$ cat src/rtl/ti_link_pkg.sv
// Shared TI-link definitions: command codes, parser/fetcher state encodings
// and the helper that tells which commands carry a payload.
package ti_link_pkg;

  localparam logic [7:0] CMD_VAR  = 8'h06;
  localparam logic [7:0] CMD_DATA = 8'h15;
  localparam logic [7:0] CMD_SKIP = 8'h36;
  localparam logic [7:0] CMD_DEL  = 8'h88;
  localparam logic [7:0] CMD_REQ  = 8'hA2;
  localparam logic [7:0] CMD_RTS  = 8'hC9;
  localparam logic [7:0] CMD_ACK  = 8'h56;
  localparam logic [7:0] CMD_CTS  = 8'h09;
  localparam logic [7:0] CMD_RDY  = 8'h68;

  typedef enum logic [2:0] {
    S_MID,
    S_CID,
    S_LENL,
    S_LENH,
    S_DATA,
    S_CSL,
    S_CSH
  } parse_state_t;

  typedef enum logic {
    F_IDLE,
    F_ACK
  } fetch_state_t;

  // Commands followed by a payload and a trailing 16-bit checksum.
  function automatic logic has_data(input logic [7:0] cid);
    case (cid)
      CMD_VAR, CMD_DATA, CMD_SKIP, CMD_DEL, CMD_REQ, CMD_RTS: has_data = 1'b1;
      default:                                                has_data = 1'b0;
    endcase
  endfunction

endpackage

$ cat src/rtl/ti_byte_fetch.sv
// Byte fetcher for an avail/read FIFO. Read stays high until avail is seen
// low, so every byte is taken exactly once regardless of the FIFO's ack
// latency. Emits the captured byte plus a one-cycle strobe.
module ti_byte_fetch
  import ti_link_pkg::*;
(
  input  logic       i_clock,
  input  logic       i_reset,
  input  logic [7:0] i_data,
  input  logic       i_avail,
  output logic       o_read,
  output logic [7:0] o_byte,
  output logic       o_strobe
);

  fetch_state_t state_q, state_d;

  // Handshake state register.
  // NOTE: sequential state uses non-blocking assignments so every flop samples pre-edge values.
  always_ff @(posedge i_clock or posedge i_reset) begin
    if (i_reset) state_q <= F_IDLE;
    else         state_q <= state_d;
  end

  // Next state: take a byte when offered, then wait for the FIFO to withdraw it.
  // NOTE: the default assignment first keeps this block free of inferred latches.
  always_comb begin
    state_d = state_q;
    case (state_q)
      F_IDLE:  if (i_avail)  state_d = F_ACK;
      F_ACK:   if (!i_avail) state_d = F_IDLE;
      default: state_d = F_IDLE;
    endcase
  end

  // Capture the byte and raise the strobe on the accepting edge.
  always_ff @(posedge i_clock or posedge i_reset) begin
    if (i_reset) begin
      o_byte   <= 8'h00;
      o_strobe <= 1'b0;
    end else begin
      o_strobe <= (state_q == F_IDLE) && i_avail;
      if ((state_q == F_IDLE) && i_avail) o_byte <= i_data;
    end
  end

  assign o_read = (state_q == F_ACK);

endmodule

$ cat src/rtl/ti_packet_rx.sv
// TI-link packet receiver: fetches bytes from the RX FIFO, decodes the
// header, forwards the payload, checks the 16-bit sum and aborts packets
// that stall longer than c_TIMEOUT cycles between bytes.
module ti_packet_rx
  import ti_link_pkg::*;
#(
  parameter int c_TIMEOUT = 1000000
) (
  input  logic        i_clock,
  input  logic        i_reset,
  input  logic [7:0]  i_data,
  input  logic        i_avail,
  output logic        o_read,
  output logic [7:0]  o_mid,
  output logic [7:0]  o_cid,
  output logic [15:0] o_len,
  output logic        o_hdr_valid,
  output logic [7:0]  o_data,
  output logic        o_data_valid,
  output logic        o_done,
  output logic        o_csum_ok,
  output logic        o_error,
  output logic        o_busy
);

  localparam int TW = $clog2(c_TIMEOUT + 1);

  logic [7:0]   rx_byte;
  logic         strobe;
  parse_state_t state_q, state_d;
  logic [7:0]   low_q, low_d;
  logic [15:0]  sum_q, sum_d;
  logic [15:0]  cnt_q, cnt_d;
  logic [TW-1:0] tcnt_q;
  logic         timeout;
  logic [7:0]   mid_d, cid_d, data_d;
  logic [15:0]  len_d;
  logic         ok_d, hdr_d, dv_d, done_d, err_d;

  ti_byte_fetch u_fetch (
    .i_clock  (i_clock),
    .i_reset  (i_reset),
    .i_data   (i_data),
    .i_avail  (i_avail),
    .o_read   (o_read),
    .o_byte   (rx_byte),
    .o_strobe (strobe)
  );

  // A byte arriving in the expiry cycle takes priority over the abort.
  assign timeout = !strobe && (tcnt_q == TW'(c_TIMEOUT));
  assign o_busy  = (state_q != S_MID);

  // Inter-byte timeout counter, idle while waiting for a packet start.
  always_ff @(posedge i_clock or posedge i_reset) begin
    if (i_reset)                                     tcnt_q <= '0;
    else if (strobe || state_q == S_MID || timeout)  tcnt_q <= '0;
    else                                             tcnt_q <= tcnt_q + 1'b1;
  end

  // Parser state register.
  always_ff @(posedge i_clock or posedge i_reset) begin
    if (i_reset) state_q <= S_MID;
    else         state_q <= state_d;
  end

  // Next-state and next-output decode, advancing one field per byte strobe.
  always_comb begin
    state_d = state_q;
    mid_d   = o_mid;
    cid_d   = o_cid;
    len_d   = o_len;
    data_d  = o_data;
    ok_d    = o_csum_ok;
    low_d   = low_q;
    sum_d   = sum_q;
    cnt_d   = cnt_q;
    hdr_d   = 1'b0;
    dv_d    = 1'b0;
    done_d  = 1'b0;
    err_d   = 1'b0;
    if (strobe) begin
      case (state_q)
        S_MID: begin
          mid_d   = rx_byte;
          state_d = S_CID;
        end
        S_CID: begin
          cid_d   = rx_byte;
          state_d = S_LENL;
        end
        S_LENL: begin
          low_d   = rx_byte;
          state_d = S_LENH;
        end
        S_LENH: begin
          len_d = {rx_byte, low_q};
          hdr_d = 1'b1;
          sum_d = '0;
          cnt_d = '0;
          if (!has_data(o_cid)) begin
            done_d  = 1'b1;
            ok_d    = 1'b1;
            state_d = S_MID;
          end else if ({rx_byte, low_q} == 16'h0000) begin
            state_d = S_CSL;
          end else begin
            state_d = S_DATA;
          end
        end
        S_DATA: begin
          data_d = rx_byte;
          dv_d   = 1'b1;
          sum_d  = sum_q + {8'h00, rx_byte};
          cnt_d  = cnt_q + 16'd1;
          if (cnt_q + 16'd1 == o_len) state_d = S_CSL;
        end
        S_CSL: begin
          low_d   = rx_byte;
          state_d = S_CSH;
        end
        S_CSH: begin
          ok_d    = ({rx_byte, low_q} == sum_q);
          done_d  = 1'b1;
          state_d = S_MID;
        end
        default: state_d = S_MID;
      endcase
    end else if (timeout) begin
      err_d   = 1'b1;
      state_d = S_MID;
      sum_d   = '0;
      cnt_d   = '0;
    end
  end

  // Registered outputs and parser working registers.
  always_ff @(posedge i_clock or posedge i_reset) begin
    if (i_reset) begin
      o_mid        <= 8'h00;
      o_cid        <= 8'h00;
      o_len        <= 16'h0000;
      o_data       <= 8'h00;
      o_csum_ok    <= 1'b0;
      o_hdr_valid  <= 1'b0;
      o_data_valid <= 1'b0;
      o_done       <= 1'b0;
      o_error      <= 1'b0;
      low_q        <= 8'h00;
      sum_q        <= 16'h0000;
      cnt_q        <= 16'h0000;
    end else begin
      o_mid        <= mid_d;
      o_cid        <= cid_d;
      o_len        <= len_d;
      o_data       <= data_d;
      o_csum_ok    <= ok_d;
      o_hdr_valid  <= hdr_d;
      o_data_valid <= dv_d;
      o_done       <= done_d;
      o_error      <= err_d;
      low_q        <= low_d;
      sum_q        <= sum_d;
      cnt_q        <= cnt_d;
    end
  end

endmodule

$ cat config.mk
export PLATFORM = asap7
export DESIGN_NAME = ti_packet_rx
export DESIGN_NICKNAME = d
export VERILOG_FILES = /design/src/rtl/ti_link_pkg.sv /design/src/rtl/ti_byte_fetch.sv /design/src/rtl/ti_packet_rx.sv
export SDC_FILE = /design/constraint.sdc
export NUM_CORES = 1
export LEC_CHECK = 0
export BUFFER_PORTS_ARGS = -buffer_cell BUFx2_ASAP7_75t_R
export CAP_MARGIN = 5
export CORE_UTILIZATION = 40
export CORNER = TC
export CTS_CLUSTER_DIAMETER = 10
export DETAILED_ROUTE_END_ITERATION = 6
export GPL_TIMING_DRIVEN = 0
export PLACE_DENSITY = 0.63
export REMOVE_ABC_BUFFERS = 1
export SLEW_MARGIN = 10
export SYNTH_ARGS = -nofsm -noshare
export SYNTH_HDL_FRONTEND = slang
export SYNTH_HIERARCHICAL = 1
export SYNTH_MINIMUM_KEEP_SIZE = 0
export SYNTH_SLANG_ARGS = --single-unit
$ cat constraint.sdc
# times in ps, capacitances in fF
create_clock -name i_clock -period 530 [get_ports i_clock]
set_input_delay 53 -clock i_clock [delete_from_list [all_inputs] [get_ports i_clock]]
set_output_delay 53 -clock i_clock [all_outputs]
set_load 2 [all_outputs]
### Yosys cells after proc, flatten, opt, wreduce, memory -nomap -nowiden

Index checks and enable logic that the tools add are counted.

* flip-flop bits (word level): 118
* bits in latches: 0
* memory bits (writable): 0
* bits in read-only memories: 0
* bits of input ports: 11
* output and inout port bits: 47
* word-level logic and storage cells: 86
* memories: 0

* add/sub/neg operators: 3
* $mul: 0
* divide/modulo/power cells: 0
* magnitude comparators: 0
* equal/unequal tests: 18
* shift-type cells: 0
* muxes and demuxes: 27
* bitwise gates (word level): 1
* reductions and logical operators: 20

Operators with widths (number)
* $pmux 16 s2: 2
* $mux 16: 3
* $eq 16x16->1: 2
* $eq 8x8->1 const B: 3
* $add 20x1->20 const B: 1
* $eq 20x20->1 const B: 1
* $mux 20: 1
* $pmux 3 s6: 1
* $add 16x1->16 const B: 1
* $add 16x8->16: 1
* $logic_not 16->1: 1
* $mux 1: 14
* $reduce_and 2->1: 7
* $mux 3: 4
* $eq 3x3->1 const B: 3
* $eq 8x3->1 const B: 1
* $eq 8x5->1 const B: 1
* $eq 8x6->1 const B: 1
* $eq 3x2->1 const B: 2
* $ne 3x3->1 const B: 2
* $reduce_or 6->1: 1
* $pmux 1 s2: 2
* $reduce_bool 2->1: 2
* $eq 3x1->1 const B: 1
* 9 further kinds: 11

### Logic depth before layout (Yosys ltp)

Gate-level depths: netlist (run 1).

* depth after elaboration: 8
* gate-level depth with buffers: 11
* gate-level depth less buffers: 8

### Modules after synthesis

Netlist (run 1), hierarchy kept.

Modules (own cells, without submodules)
* ti_packet_rx: times used 1, cells each 657, area an instance 93.064 um^2, seq. area each 40.941 um^2
* ti_byte_fetch: times used 1, cells each 40, area an instance 6.065 um^2, seq. area each 3.791 um^2

### Least setup slack after synthesis (run 1)

Ideal clock, no wire load.

* path kind: reg-to-reg
* from: reg tcnt_q[0]
* to: reg tcnt_q[17]
* setup time: 18.5 ps
* arrival time: 391.1 ps
* data required time: 511.5 ps
* setup slack: 120.4 ps
* cell stages (with the launch flop): 8
* clock period less this slack: 409.6 ps
* path through: DFFASRHQNx1 -> OR5x1 -> OR5x1 -> OR5x1 -> OR3x1 -> OR2x2 -> XOR2x2 -> AND2x4

* longest elaborated chain between the ends: 4
* elaborated cells between the ends (all ways): 5
* classes of those cells: add/sub (1); eq/ne (1); mux (1); reduce/logical (2)

Ends and longest elaborated chain
* from (decl): RTL line ti_packet_rx.sv:34 `logic [TW-1:0] tcnt_q;`
* from (signal assigned): RTL line ti_packet_rx.sv:58 `else tcnt_q <= tcnt_q + 1'b1;`
* branches (longest 3 deep; another with $add 20x1->20)
* $mux 20 (*): RTL line ti_packet_rx.sv:57 `else if (strobe || state_q == S_MID || timeout) tcnt_q <= '0;`

Every way passes the cells marked *.
A chain may end at the register's enable or synchronous reset.

### Worst setup path after layout (run 1)

* from: reg u_fetch.o_strobe
* to: reg sum_q[7]

* longest elaborated chain between the ends: 4
* elaborated cells between the ends (all ways): 6
* classes of those cells: eq/ne (1); mux (1); reduce/logical (4)

Ends and longest elaborated chain
* from (decl): RTL line ti_byte_fetch.sv:13 `output logic o_strobe`
* from (signal assigned): RTL line ti_byte_fetch.sv:42 `o_strobe <= (state_q == F_IDLE) && i_avail;`
* $logic_not 1->1: RTL line ti_packet_rx.sv:51 `assign timeout = !strobe && (tcnt_q == TW'(c_TIMEOUT));`
* $logic_and 1x1->1: RTL line ti_packet_rx.sv:51
* $reduce_bool 2->1 (no line)
* $reduce_and 2->1 (no line)
* to (signal assigned): RTL line ti_packet_rx.sv:163 `sum_q <= sum_d;`
* to (decl): RTL line ti_packet_rx.sv:32 `logic [15:0] sum_q, sum_d;`

Parallel ways exist; a longest one is shown, timed or not.

==> flow_summary.json, run 1 <==
{
  "ir_worst_vdd_mv": 2.819,
  "whs_ps": 3.216,
  "p_leak_nw": 84.33,
  "crit_arrival_ps": 549,
  "fin_crit_ps": 473.2,
  "grt_max_degree": 52,
  "post-route-period-util_pct": 89.28,
  "synth_area_um2": 99.13,
  "fmax_mhz": 2113,
  "post_drt_wl_per_cell_um": 1.989,
  "netlist_instances": 697,
  "io_pins": 58,
  "first_pass_iters": 3,
  "ys.flop_type": "DFFASRHQNx1",
  "grt_overflow": 0,
  "cp.required_ps": 606,
  "grt_util_m4_pct": 2.097,
  "cts_tree": "built",
  "gr-usage-m3_pct": 15.74,
  "m2_usage_pct": 18.01,
  "worstPathCellList": "INVx1 > AND2x2 > NAND2x1 > BUFx6f > INVx2 > OA211x2 > AO21x1 > OR4x1",
  "antenna_left": 0,
  "clockRootBuffer": "BUFx4",
  "avgSynthCellArea_um2": 0.1422,
  "drv_slew": 0,
  "cp_slowest_cell": "OA211x2",
  "cts_buffers": 17,
  "ys_seq_area_share_pct": 45.12,
  "clock_latency_ps": 84,
  "crit_buf_inv": 3,
  "fin_nets": 872,
  "timing.final.ws_setup_ps": 56.81,
  "htree_levels": 4,
  "stdcell_count": 990,
  "wl_mm": 1.969,
  "finalSetupViolations": 0,
  "port_buffers": 57,
  "drc": 0,
  "crit_path_max_fanout": 33,
  "nFillCells": 1282,
  "status": "complete, no violations",
  "busiest_layer": "M2",
  "placed_cells": 954,
  "hold_violations": 0,
  "dr_wl_m3_mm": 1.002,
  "clk_path_buf_depth": 2,
  "finClkSkew_ps": 5.304,
  "core_um2": 246.1,
  "rsz0062_at_grt": "no",
  "drive_gt1_share_pct": 33.64,
  "diodes": 0,
  "rr_worst_depth": 8,
  "area_growth_pct": 16.58,
  "synthArstFlopShare_pct": 100.0,
  "die_w_um": 17.74,
  "wl_m4_um": 133,
  "grt.total_usage_pct": 7.701,
  "numClockSinks": 118,
  "synth.distinct_cells": 38,
  "path_clk_slew_ps": 16,
  "grt_pass1_vias": 6120,
  "cp_num_cells": 8,
  "path_delay_family": "simple AND/OR/NAND/NOR gates",
  "fp-row-count": 58,
  "cp-start-kind": "register",
  "vias_per_cell": 6.859,
  "cts_setup_buffers": 0,
  "end_kind": "register",
  "maxCapViolCount": 0,
  "worst_path_largest_cell_delay_ps": 67,
  "ys_ff_latch": 118,
  "critPathKind": "reg -> reg",
  "initial_core_util_pct": 40.28,
  "synth_warnings": 33,
  "fin_util_pct": 46.96,
  "m2Wirelength_um": 797,
  "die_area_um2": 314.8,
  "pre_cts_slack_ps": 7.531,
  "fp.dieH_um": 17.74,
  "grt_pass1_wl_mm": 3.137,
  "max-slew-margin-rel_pct": 43.49,
  "drtIter0Drc": 172,
  "cellPowerDensity_nw_per_um2": 8330,
  "gp_congestion": 0.5514,
  "via_count": 6790,
  "place_hpwl_mm": 1.393,
  "min_path_type": "in -> async",
  "worstMarginPinSlew_ps": 180.8
}
## worst paths after layout
check	slack (ps)	from	end
max reg2reg	57	u_fetch/o_strobe	sum_q[7]
max in group asynchronous	435	i_reset	cnt_q[7]
min	3	i_reset	u_fetch/o_byte[5]
min reg2reg	63	cnt_q[14]	cnt_q[14]
min in group i_clock	6	i_data[3]	u_fetch/o_byte[3]
max	57	u_fetch/o_strobe	sum_q[7]
## flip-flops by register name, summed over array words and instances (netlist names)
| name | cells |
|---|---|
| tcnt_q | 20 |
| cnt_q | 16 |
| o_len | 16 |
| sum_q | 16 |
| low_q | 8 |
| o_cid | 8 |
| o_data | 8 |
| o_mid | 8 |
| u_fetch/o_byte | 8 |
| state_q | 3 |
| o_csum_ok | 1 |
| o_data_valid | 1 |
| o_done | 1 |
| o_error | 1 |
| o_hdr_valid | 1 |
| u_fetch/o_read | 1 |
| u_fetch/o_strobe | 1 |
## repair_timing
action	CTS	global route
gates resized for setup	0	1
setup endpoints to repair	0	1
endpoints found under the hold margin	27	0
hold buffers	4	0
## per-layer routing
| metal | vias up | part of all wire [%] |
|---|---|---|
| M7 | - | 0 |
| M6 | 0 | 0 |
| M5 | 0 | 1.8 |
| M4 | 54 | 6.8 |
| M3 | 304 | 51 |
| M2 | 3856 | 40 |
| M1 | 2576 | - |
## layout make-up
type / instances / area, µm² / area share (%)
well taps: 116 / 3.383 / 2.927
inverters: 94 / 4.214 / 3.646
repair buffers: 65 / 5.613 / 4.857
flip-flops and latches: 118 / 44.73 / 38.71
clock inverters: 13 / 1.210 / 1.047
multi-input cells: 447 / 47.53 / 41.13
clock buffers: 19 / 3.718 / 3.217
tie cells: 118 / 5.161 / 4.466
## cell usage after synthesis (8+ instances only)
master | number | area (µm²)
AO21x1 | 52 | 4.549
XOR2x2 | 14 | 2.245
OR5x1 | 8 | 0.9331
AND3x1 | 31 | 2.712
XNOR2x2 | 30 | 4.811
OR2x2 | 32 | 2.799
OR3x1 | 25 | 2.187
AND2x2 | 25 | 2.187
OR4x1 | 11 | 1.123
OAI21x1 | 23 | 2.683
OA211x2 | 11 | 1.283
BUFx2 | 36 | 2.624
OA21x2 | 71 | 7.246
AND5x1 | 8 | 0.9331
INVx1 | 93 | 4.068
AND4x1 | 11 | 1.123
NAND2x1 | 46 | 4.024
DFFASRHQNx1 | 118 | 44.73
## cell usage in the layout (no fill, tap or decap), types with 4 or more instances in the layout
cell / count
NAND2x1: 46
INVx5: 6
BUFx2: 61
XNOR2x2: 30
OAI21x1: 23
AND4x1: 11
BUFx10: 16
OAI22x1: 7
AO32x1: 5
INVx4: 5
INVx1: 91
NOR2x1: 7
AOI21x1: 5
OR3x1: 25
TIEHIx1: 118
OA211x2: 11
AND3x1: 31
AO221x1: 4
DFFASRHQNx1: 118
OR5x1: 8
AND2x2: 25
XOR2x2: 14
OR2x2: 32
OA21x2: 71
AND5x1: 8
MAJx2: 4
AO21x1: 52
OR4x1: 11
## worst register-to-register path, stage by stage (launching register included)
cell,delay [ps]
DFFASRHQNx1,54
INVx1,51
AND2x2,66
NAND2x1,61
BUFx6f,42
INVx2,54
OA211x2,77
AO21x1,23
OR4x1,38
## per-stage QoR
step / setup TNS, ps / total power (W) / cell area [µm²]
6_report: 0 / 0.0009626 / 115.6
5_1_grt: 0 / 0.0009964 / 115.6
4_1_cts: 0 / 0.0009685 / 115.5
3_5_place_dp: 0 / 0.0006868 / 110.3
3_3_place_gp: -1674 / 0.0006835 / 109.1
2_1_floorplan: -6.710 / 0.0006009 / 101.6
## cell families after synthesis
logic type / after synthesis / share of synthesized area, %
simple gates: 211 / 19.90
xor+xnor: 44 / 7.119
fa+ha+maj: 4 / 0.5295
buf+inv: 130 / 6.839
other cells: 2 / 0.08825
flops: 118 / 45.12
compound gates: 188 / 20.40
## report_power, final
part | internal (W) | leakage (nW) | switching, W
combinational | 0.000183 | 58.2 | 0.000165
sequential | 0.000281 | 19.2 | 0.0000518
clock | 0.000157 | 6.97 | 0.000125
Note: power is estimated with default switching activity, not from simulation.
==> run 2: changes to the inputs <==
PLACE_DENSITY = 0.65   (was 0.63)
TNS_END_PERCENT = 5   (was not set)
clock period = 420 ps   (was 530 ps; I/O delays follow)
==> run 2 against run 1 <==
Compared with the run above:
- die area stayed put
- utilization is 0.65 points higher
- fmax is 14% higher
- combinational power is 28% higher
- sequential share of layout area is 0.53 points lower
- first-iteration DRC count is 36% higher
- critical path type unchanged
- largest cell class unchanged
==> flow_summary.json, run 2 (synthesis results as in run 1) <==
{
  "wl_m4_um": 157,
  "top_register": "tcnt_q",
  "crit_buf_inv": 0,
  "die_w_um": 17.74,
  "port_buffers": 57,
  "post_drt_wl_per_cell_um": 2.006,
  "worst_path_largest_cell_delay_ps": 73,
  "place_hpwl_mm": 1.412,
  "drtIter0Drc": 234,
  "r2r_setup_slack_ps": 6,
  "status": "complete, no violations",
  "io_pins": 58,
  "cts_buffers": 17,
  "cts_tree": "built",
  "p_int_w": 0.0007909,
  "fp-row-count": 58,
  "power_frac_comb_pct": 36.5,
  "clk_path_buf_depth": 2,
  "htree_levels": 4,
  "clock_latency_ps": 83,
  "finClkSkew_ps": 5.216,
  "max-slew-margin-rel_pct": 55.13,
  "worstMarginPinSlew_ps": 143.6,
  "critPathKind": "reg -> reg",
  "dr_wl_m3_mm": 1.038,
  "drive_gt1_share_pct": 35.06,
  "vias_per_cell": 6.909,
  "crit_arrival_ps": 477,
  "ir_worst_vdd_mv": 3.362,
  "p_leak_nw": 85.93,
  "netSwitchingPower_w": 0.0004307,
  "gp_congestion": 0.5566,
  "crit_path_max_fanout": 6,
  "grt_max_degree": 40,
  "fmax_mhz": 2417,
  "grt_pass1_vias": 6180,
  "fp.dieH_um": 17.74,
  "post-route-period-util_pct": 98.53,
  "clkPwrFrac_pct": 29.2,
  "clockRootBuffer": "BUFx4",
  "maxCapViolCount": 0,
  "initial_core_util_pct": 40.28,
  "place_area_um2": 110.3,
  "grt_overflow": 0,
  "grt.total_usage_pct": 7.765,
  "finalSetupViolations": 0,
  "numClockSinks": 118,
  "diodes": 0,
  "core_um2": 246.1,
  "min_path_type": "in -> async",
  "power.total_w": 0.001222,
  "drc": 0,
  "worstPathCellList": "OR5x1 > OR5x1 > OR5x1 > OR3x2 > OR2x2 > XOR2x2 > AND2x4",
  "setup_tns_ps": 0,
  "cp-start-kind": "register",
  "largest_reg_flops": 20,
  "via_count": 6930,
  "whs_ps": 8.794,
  "cellPowerDensity_nw_per_um2": 10430,
  "stdcell_count": 1003,
  "cp_common_cell": "OR5x1",
  "rsz0062_at_grt": "yes",
  "drv_slew": 0,
  "grt_pass1_wl_mm": 3.169,
  "first_pass_iters": 4,
  "placed_cells": 954,
  "final_cell_mix": "DFFASRHQNx1, TIEHIx1, INVx1, OA21x2, BUFx2",
  "antenna_left": 0,
  "path_clk_slew_ps": 15,
  "end_kind": "register",
  "hold_violations": 0,
  "wl_mm": 2.012,
  "fin_nets": 885,
  "area_growth_pct": 18.19,
  "p_sw_share_pct": 35.25,
  "cp_slowest_cell": "DFFASRHQNx1",
  "cp.required_ps": 484,
  "path_delay_family": "simple AND/OR/NAND/NOR gates",
  "die_area_um2": 314.8,
  "m2Wirelength_um": 774,
  "fin_crit_ps": 413.8,
  "fin_area_um2": 117.2,
  "seqPwrFrac_pct": 34.3
}
-- run 2: layout make-up --
cell class	instances	area, µm²
Sequential cell	118	44.73
Tap cell	116	3.383
Multi-Input combinational cell	448	47.81
Timing Repair Buffer	77	6.474
Clock buffer	20	3.820
Inverter	94	4.243
Tie cell	118	5.161
Clock inverter	12	1.545
Fill cell	1305	128.9
-- run 2: tightest hold or removal path, delay by kind of cell --
kind	cells	cell delay, ps
buffers and inverters	4	81
-- run 2: power groups by stage --
stage                     Clock (W)  Sequential (W)  Combinational, W
after floorplan                   0        0.000415          0.000343
after global placement            0        0.000426          0.000435
after detailed placement          0        0.000426          0.000440
after CTS                  0.000361        0.000420          0.000444
after global routing       0.000374        0.000423          0.000468
final                      0.000357        0.000418          0.000446
-- run 2: metrics by stage --
step	utilization (%)	setup WS (ps)
global placement	44.34	-244.9
finish	47.61	6.187
CTS	47.44	-17.13
floorplan	-	-116.7
global route	47.61	-1.759
detailed placement	44.81	-91.19
-- run 2: layer usage --
| metal | vias up | GRT usage (%) | share of wire [%] |
|---|---|---|---|
| M5 | 0 | 2.004 | 2.1 |
| M2 | 3933 | 18.03 | 38 |
| M1 | 2604 | - | - |
| M6 | 0 | 0 | 0 |
| M7 | - | 0 | 0 |
| M4 | 53 | 1.950 | 7.8 |
| M3 | 340 | 15.97 | 52 |
-- run 2: final timing paths --
path | start | end | depth (start not counted)
min | i_reset | o_data[5] | 4
max in group asynchronous | i_reset | tcnt_q[3] | 6
max reg2reg | tcnt_q[2] | tcnt_q[17] | 7
min reg2reg | cnt_q[14] | cnt_q[14] | 1
max | tcnt_q[2] | tcnt_q[17] | 7
min in group i_clock | i_data[3] | u_fetch/o_byte[3] | 4
-- run 2: timing repair --
action,4_1_cts,5_1_grt
endpoints found under the hold margin,54,0
hold buffers,13,0
resized for setup,3,5
endpoints found under the setup margin,36,5
gates cloned,1,0
pin swaps,1,3
setup buffers,0,3
==> run 3: changes to the inputs <==
SETUP_SLACK_MARGIN = 50.0   (was not set)
==> run 3 against run 2 <==
Compared with the run above:
- setup slack improved by 35 ps
- count of clock-buffer cells in the layout did not move
- routed wire length rose by 2.0%
- critical path depth rose by 1
- critical endpoint is now state_q[0]
==> flow_summary.json, run 3 (synthesis results as in run 1) <==
{
  "r2r_setup_slack_ps": 41,
  "path_delay_family": "simple AND/OR/NAND/NOR gates",
  "cts_tree": "built",
  "clockRootBuffer": "BUFx4",
  "r2r_start": "cnt_q[0]",
  "drv_slew": 0,
  "fp.dieH_um": 17.74,
  "path_clk_slew_ps": 15,
  "gr-usage-m3_pct": 16.36,
  "min_path_type": "in -> async",
  "clock_latency_ps": 84,
  "cp.required_ps": 483,
  "drive_gt1_share_pct": 36.95,
  "worst_path_largest_cell_delay_ps": 76,
  "crit_buf_inv": 1,
  "nFillCells": 1304,
  "cts_buffers": 17,
  "cp-start-kind": "register",
  "end_kind": "register",
  "via_count": 7056,
  "first_pass_iters": 4,
  "final_cell_mix": "DFFASRHQNx1, TIEHIx1, INVx1, OA21x2, BUFx2",
  "die_area_um2": 314.8,
  "regArea_um2": 44.73,
  "grt_util_m4_pct": 1.999,
  "top_register": "tcnt_q",
  "fin_crit_ps": 379.3,
  "core_um2": 246.1,
  "worstPathCellList": "OR5x2 > BUFx6f > OR4x1 > OR2x2 > XNOR2x2 > AND5x1 > AO21x1 > AO32x1",
  "finClkSkew_ps": 5.444,
  "io_pins": 58,
  "grt_pass1_wl_mm": 3.213,
  "grt_overflow": 0,
  "place_hpwl_mm": 1.412,
  "status": "complete, no violations",
  "ir_worst_vdd_mv": 3.366,
  "port_buffers": 57,
  "multiInputGateArea_um2": 47.87,
  "hold_violations": 0,
  "max-slew-margin-rel_pct": 55.01,
  "crit_path_max_fanout": 9,
  "htree_levels": 4,
  "fin_nets": 910,
  "grt_pass1_vias": 6283,
  "gp_congestion": 0.5566,
  "whs_ps": 9.569,
  "numClockSinks": 118,
  "initial_core_util_pct": 40.28,
  "drc": 0,
  "critPathKind": "reg -> reg",
  "finalSetupViolations": 0,
  "place_area_um2": 110.3,
  "rr_endpoint": "state_q[0]",
  "drtIter0Drc": 218,
  "grt.total_usage_pct": 7.887,
  "rr_worst_depth": 8,
  "largest_reg_flops": 20,
  "fmax_mhz": 2636,
  "post_drt_wl_per_cell_um": 1.996,
  "diodes": 0,
  "clk_path_buf_depth": 2,
  "cp_slowest_cell": "DFFASRHQNx1",
  "area_growth_pct": 20.56,
  "wl_mm": 2.052,
  "grt_max_degree": 40,
  "worstMarginPinSlew_ps": 144.0,
  "m2_usage_pct": 18.12,
  "rsz0062_at_grt": "yes",
  "fp-row-count": 58,
  "die_w_um": 17.74,
  "crit_arrival_ps": 442,
  "p_leak_nw": 91.32,
  "post-route-period-util_pct": 90.31,
  "fin_area_um2": 119.5,
  "vias_per_cell": 6.864,
  "busiest_layer": "M2",
  "maxCapViolCount": 0,
  "cellPowerDensity_nw_per_um2": 10270,
  "antenna_left": 0
}
[run 3: cell types whose count changed in the layout (fill, tap and decap cells not counted)]
| cell | previous run | this run |
|---|---|---|
| AND2x2 | 24 | 23 |
| AND2x4 | 2 | 3 |
| BUFx3 | 3 | 27 |
| BUFx6f | 1 | 2 |
| INVx1 | 90 | 89 |
| INVx4 | 6 | 7 |
[run 3: cell type report]
| class | instances | share of cell area [%] |
|---|---|---|
| tap | 116 | 2.830 |
| sequential | 118 | 37.43 |
| clock buffer | 20 | 3.196 |
| multi-input combinational | 448 | 40.05 |
| timing repair buffer | 102 | 7.295 |
| inverter | 94 | 3.587 |
| clock inverter | 12 | 1.293 |
| tie | 118 | 4.319 |
[run 3: through the flow]
stage / total power (W) / cells / utilization, % / TNS, ps / setup slack [ps]
2_1_floorplan: 0.0007582 / 777 / - / -1262 / -116.7
3_3_place_gp: 0.0008616 / 950 / 44.34 / -6729 / -244.9
3_5_place_dp: 0.0008660 / 954 / 44.81 / -1299 / -91.19
4_1_cts: 0.001232 / 1014 / 48.00 / 0 / 28.46
5_1_grt: 0.001270 / 1028 / 48.57 / 0 / 35.64
6_report: 0.001227 / 1028 / 48.57 / 0 / 40.70
[run 3: report_power, final]
group          leakage, nW  switching [W]  internal [W]
clock network         7.00       0.000156      0.000201
registers             19.2      0.0000625      0.000354
logic                 65.1       0.000214      0.000239
total                 91.3       0.000433      0.000794
[run 3: per-layer routing]
layer	vias up	wire length, µm
M4	56	165
M3	350	1065
M6	0	0
M1	2654	-
M2	3996	776
M7	-	0
M5	0	44
[run 3: repair_timing]
item / 4_1_cts / 5_1_grt
endpoints found under the setup margin: 43 / 22
endpoints found under the hold margin: 54 / 0
gates resized for setup: 6 / 6
hold buffers: 13 / 0
setup buffers: 14 / 14
cloned: 1 / 0
pin swaps: 4 / 6
[run 3: how the worst max path moves through the flow]
stage                                start         end  slack (ps)  cells past startpoint
after CTS                        tcnt_q[4]  tcnt_q[17]          28                      7
after global placement    u_fetch/o_strobe    sum_q[7]        -245                      7
final                             cnt_q[0]  state_q[0]          41                      8
after floorplan           u_fetch/o_strobe    sum_q[7]        -117                      7
after global routing              cnt_q[0]  state_q[0]          36                      8
after detailed placement  u_fetch/o_strobe    sum_q[7]         -91                      8
[run 3: worst min-delay path: stages]
cell and delay [ps]:
BUFx2 15, BUFx2 17, BUFx2 21, INVx4 30
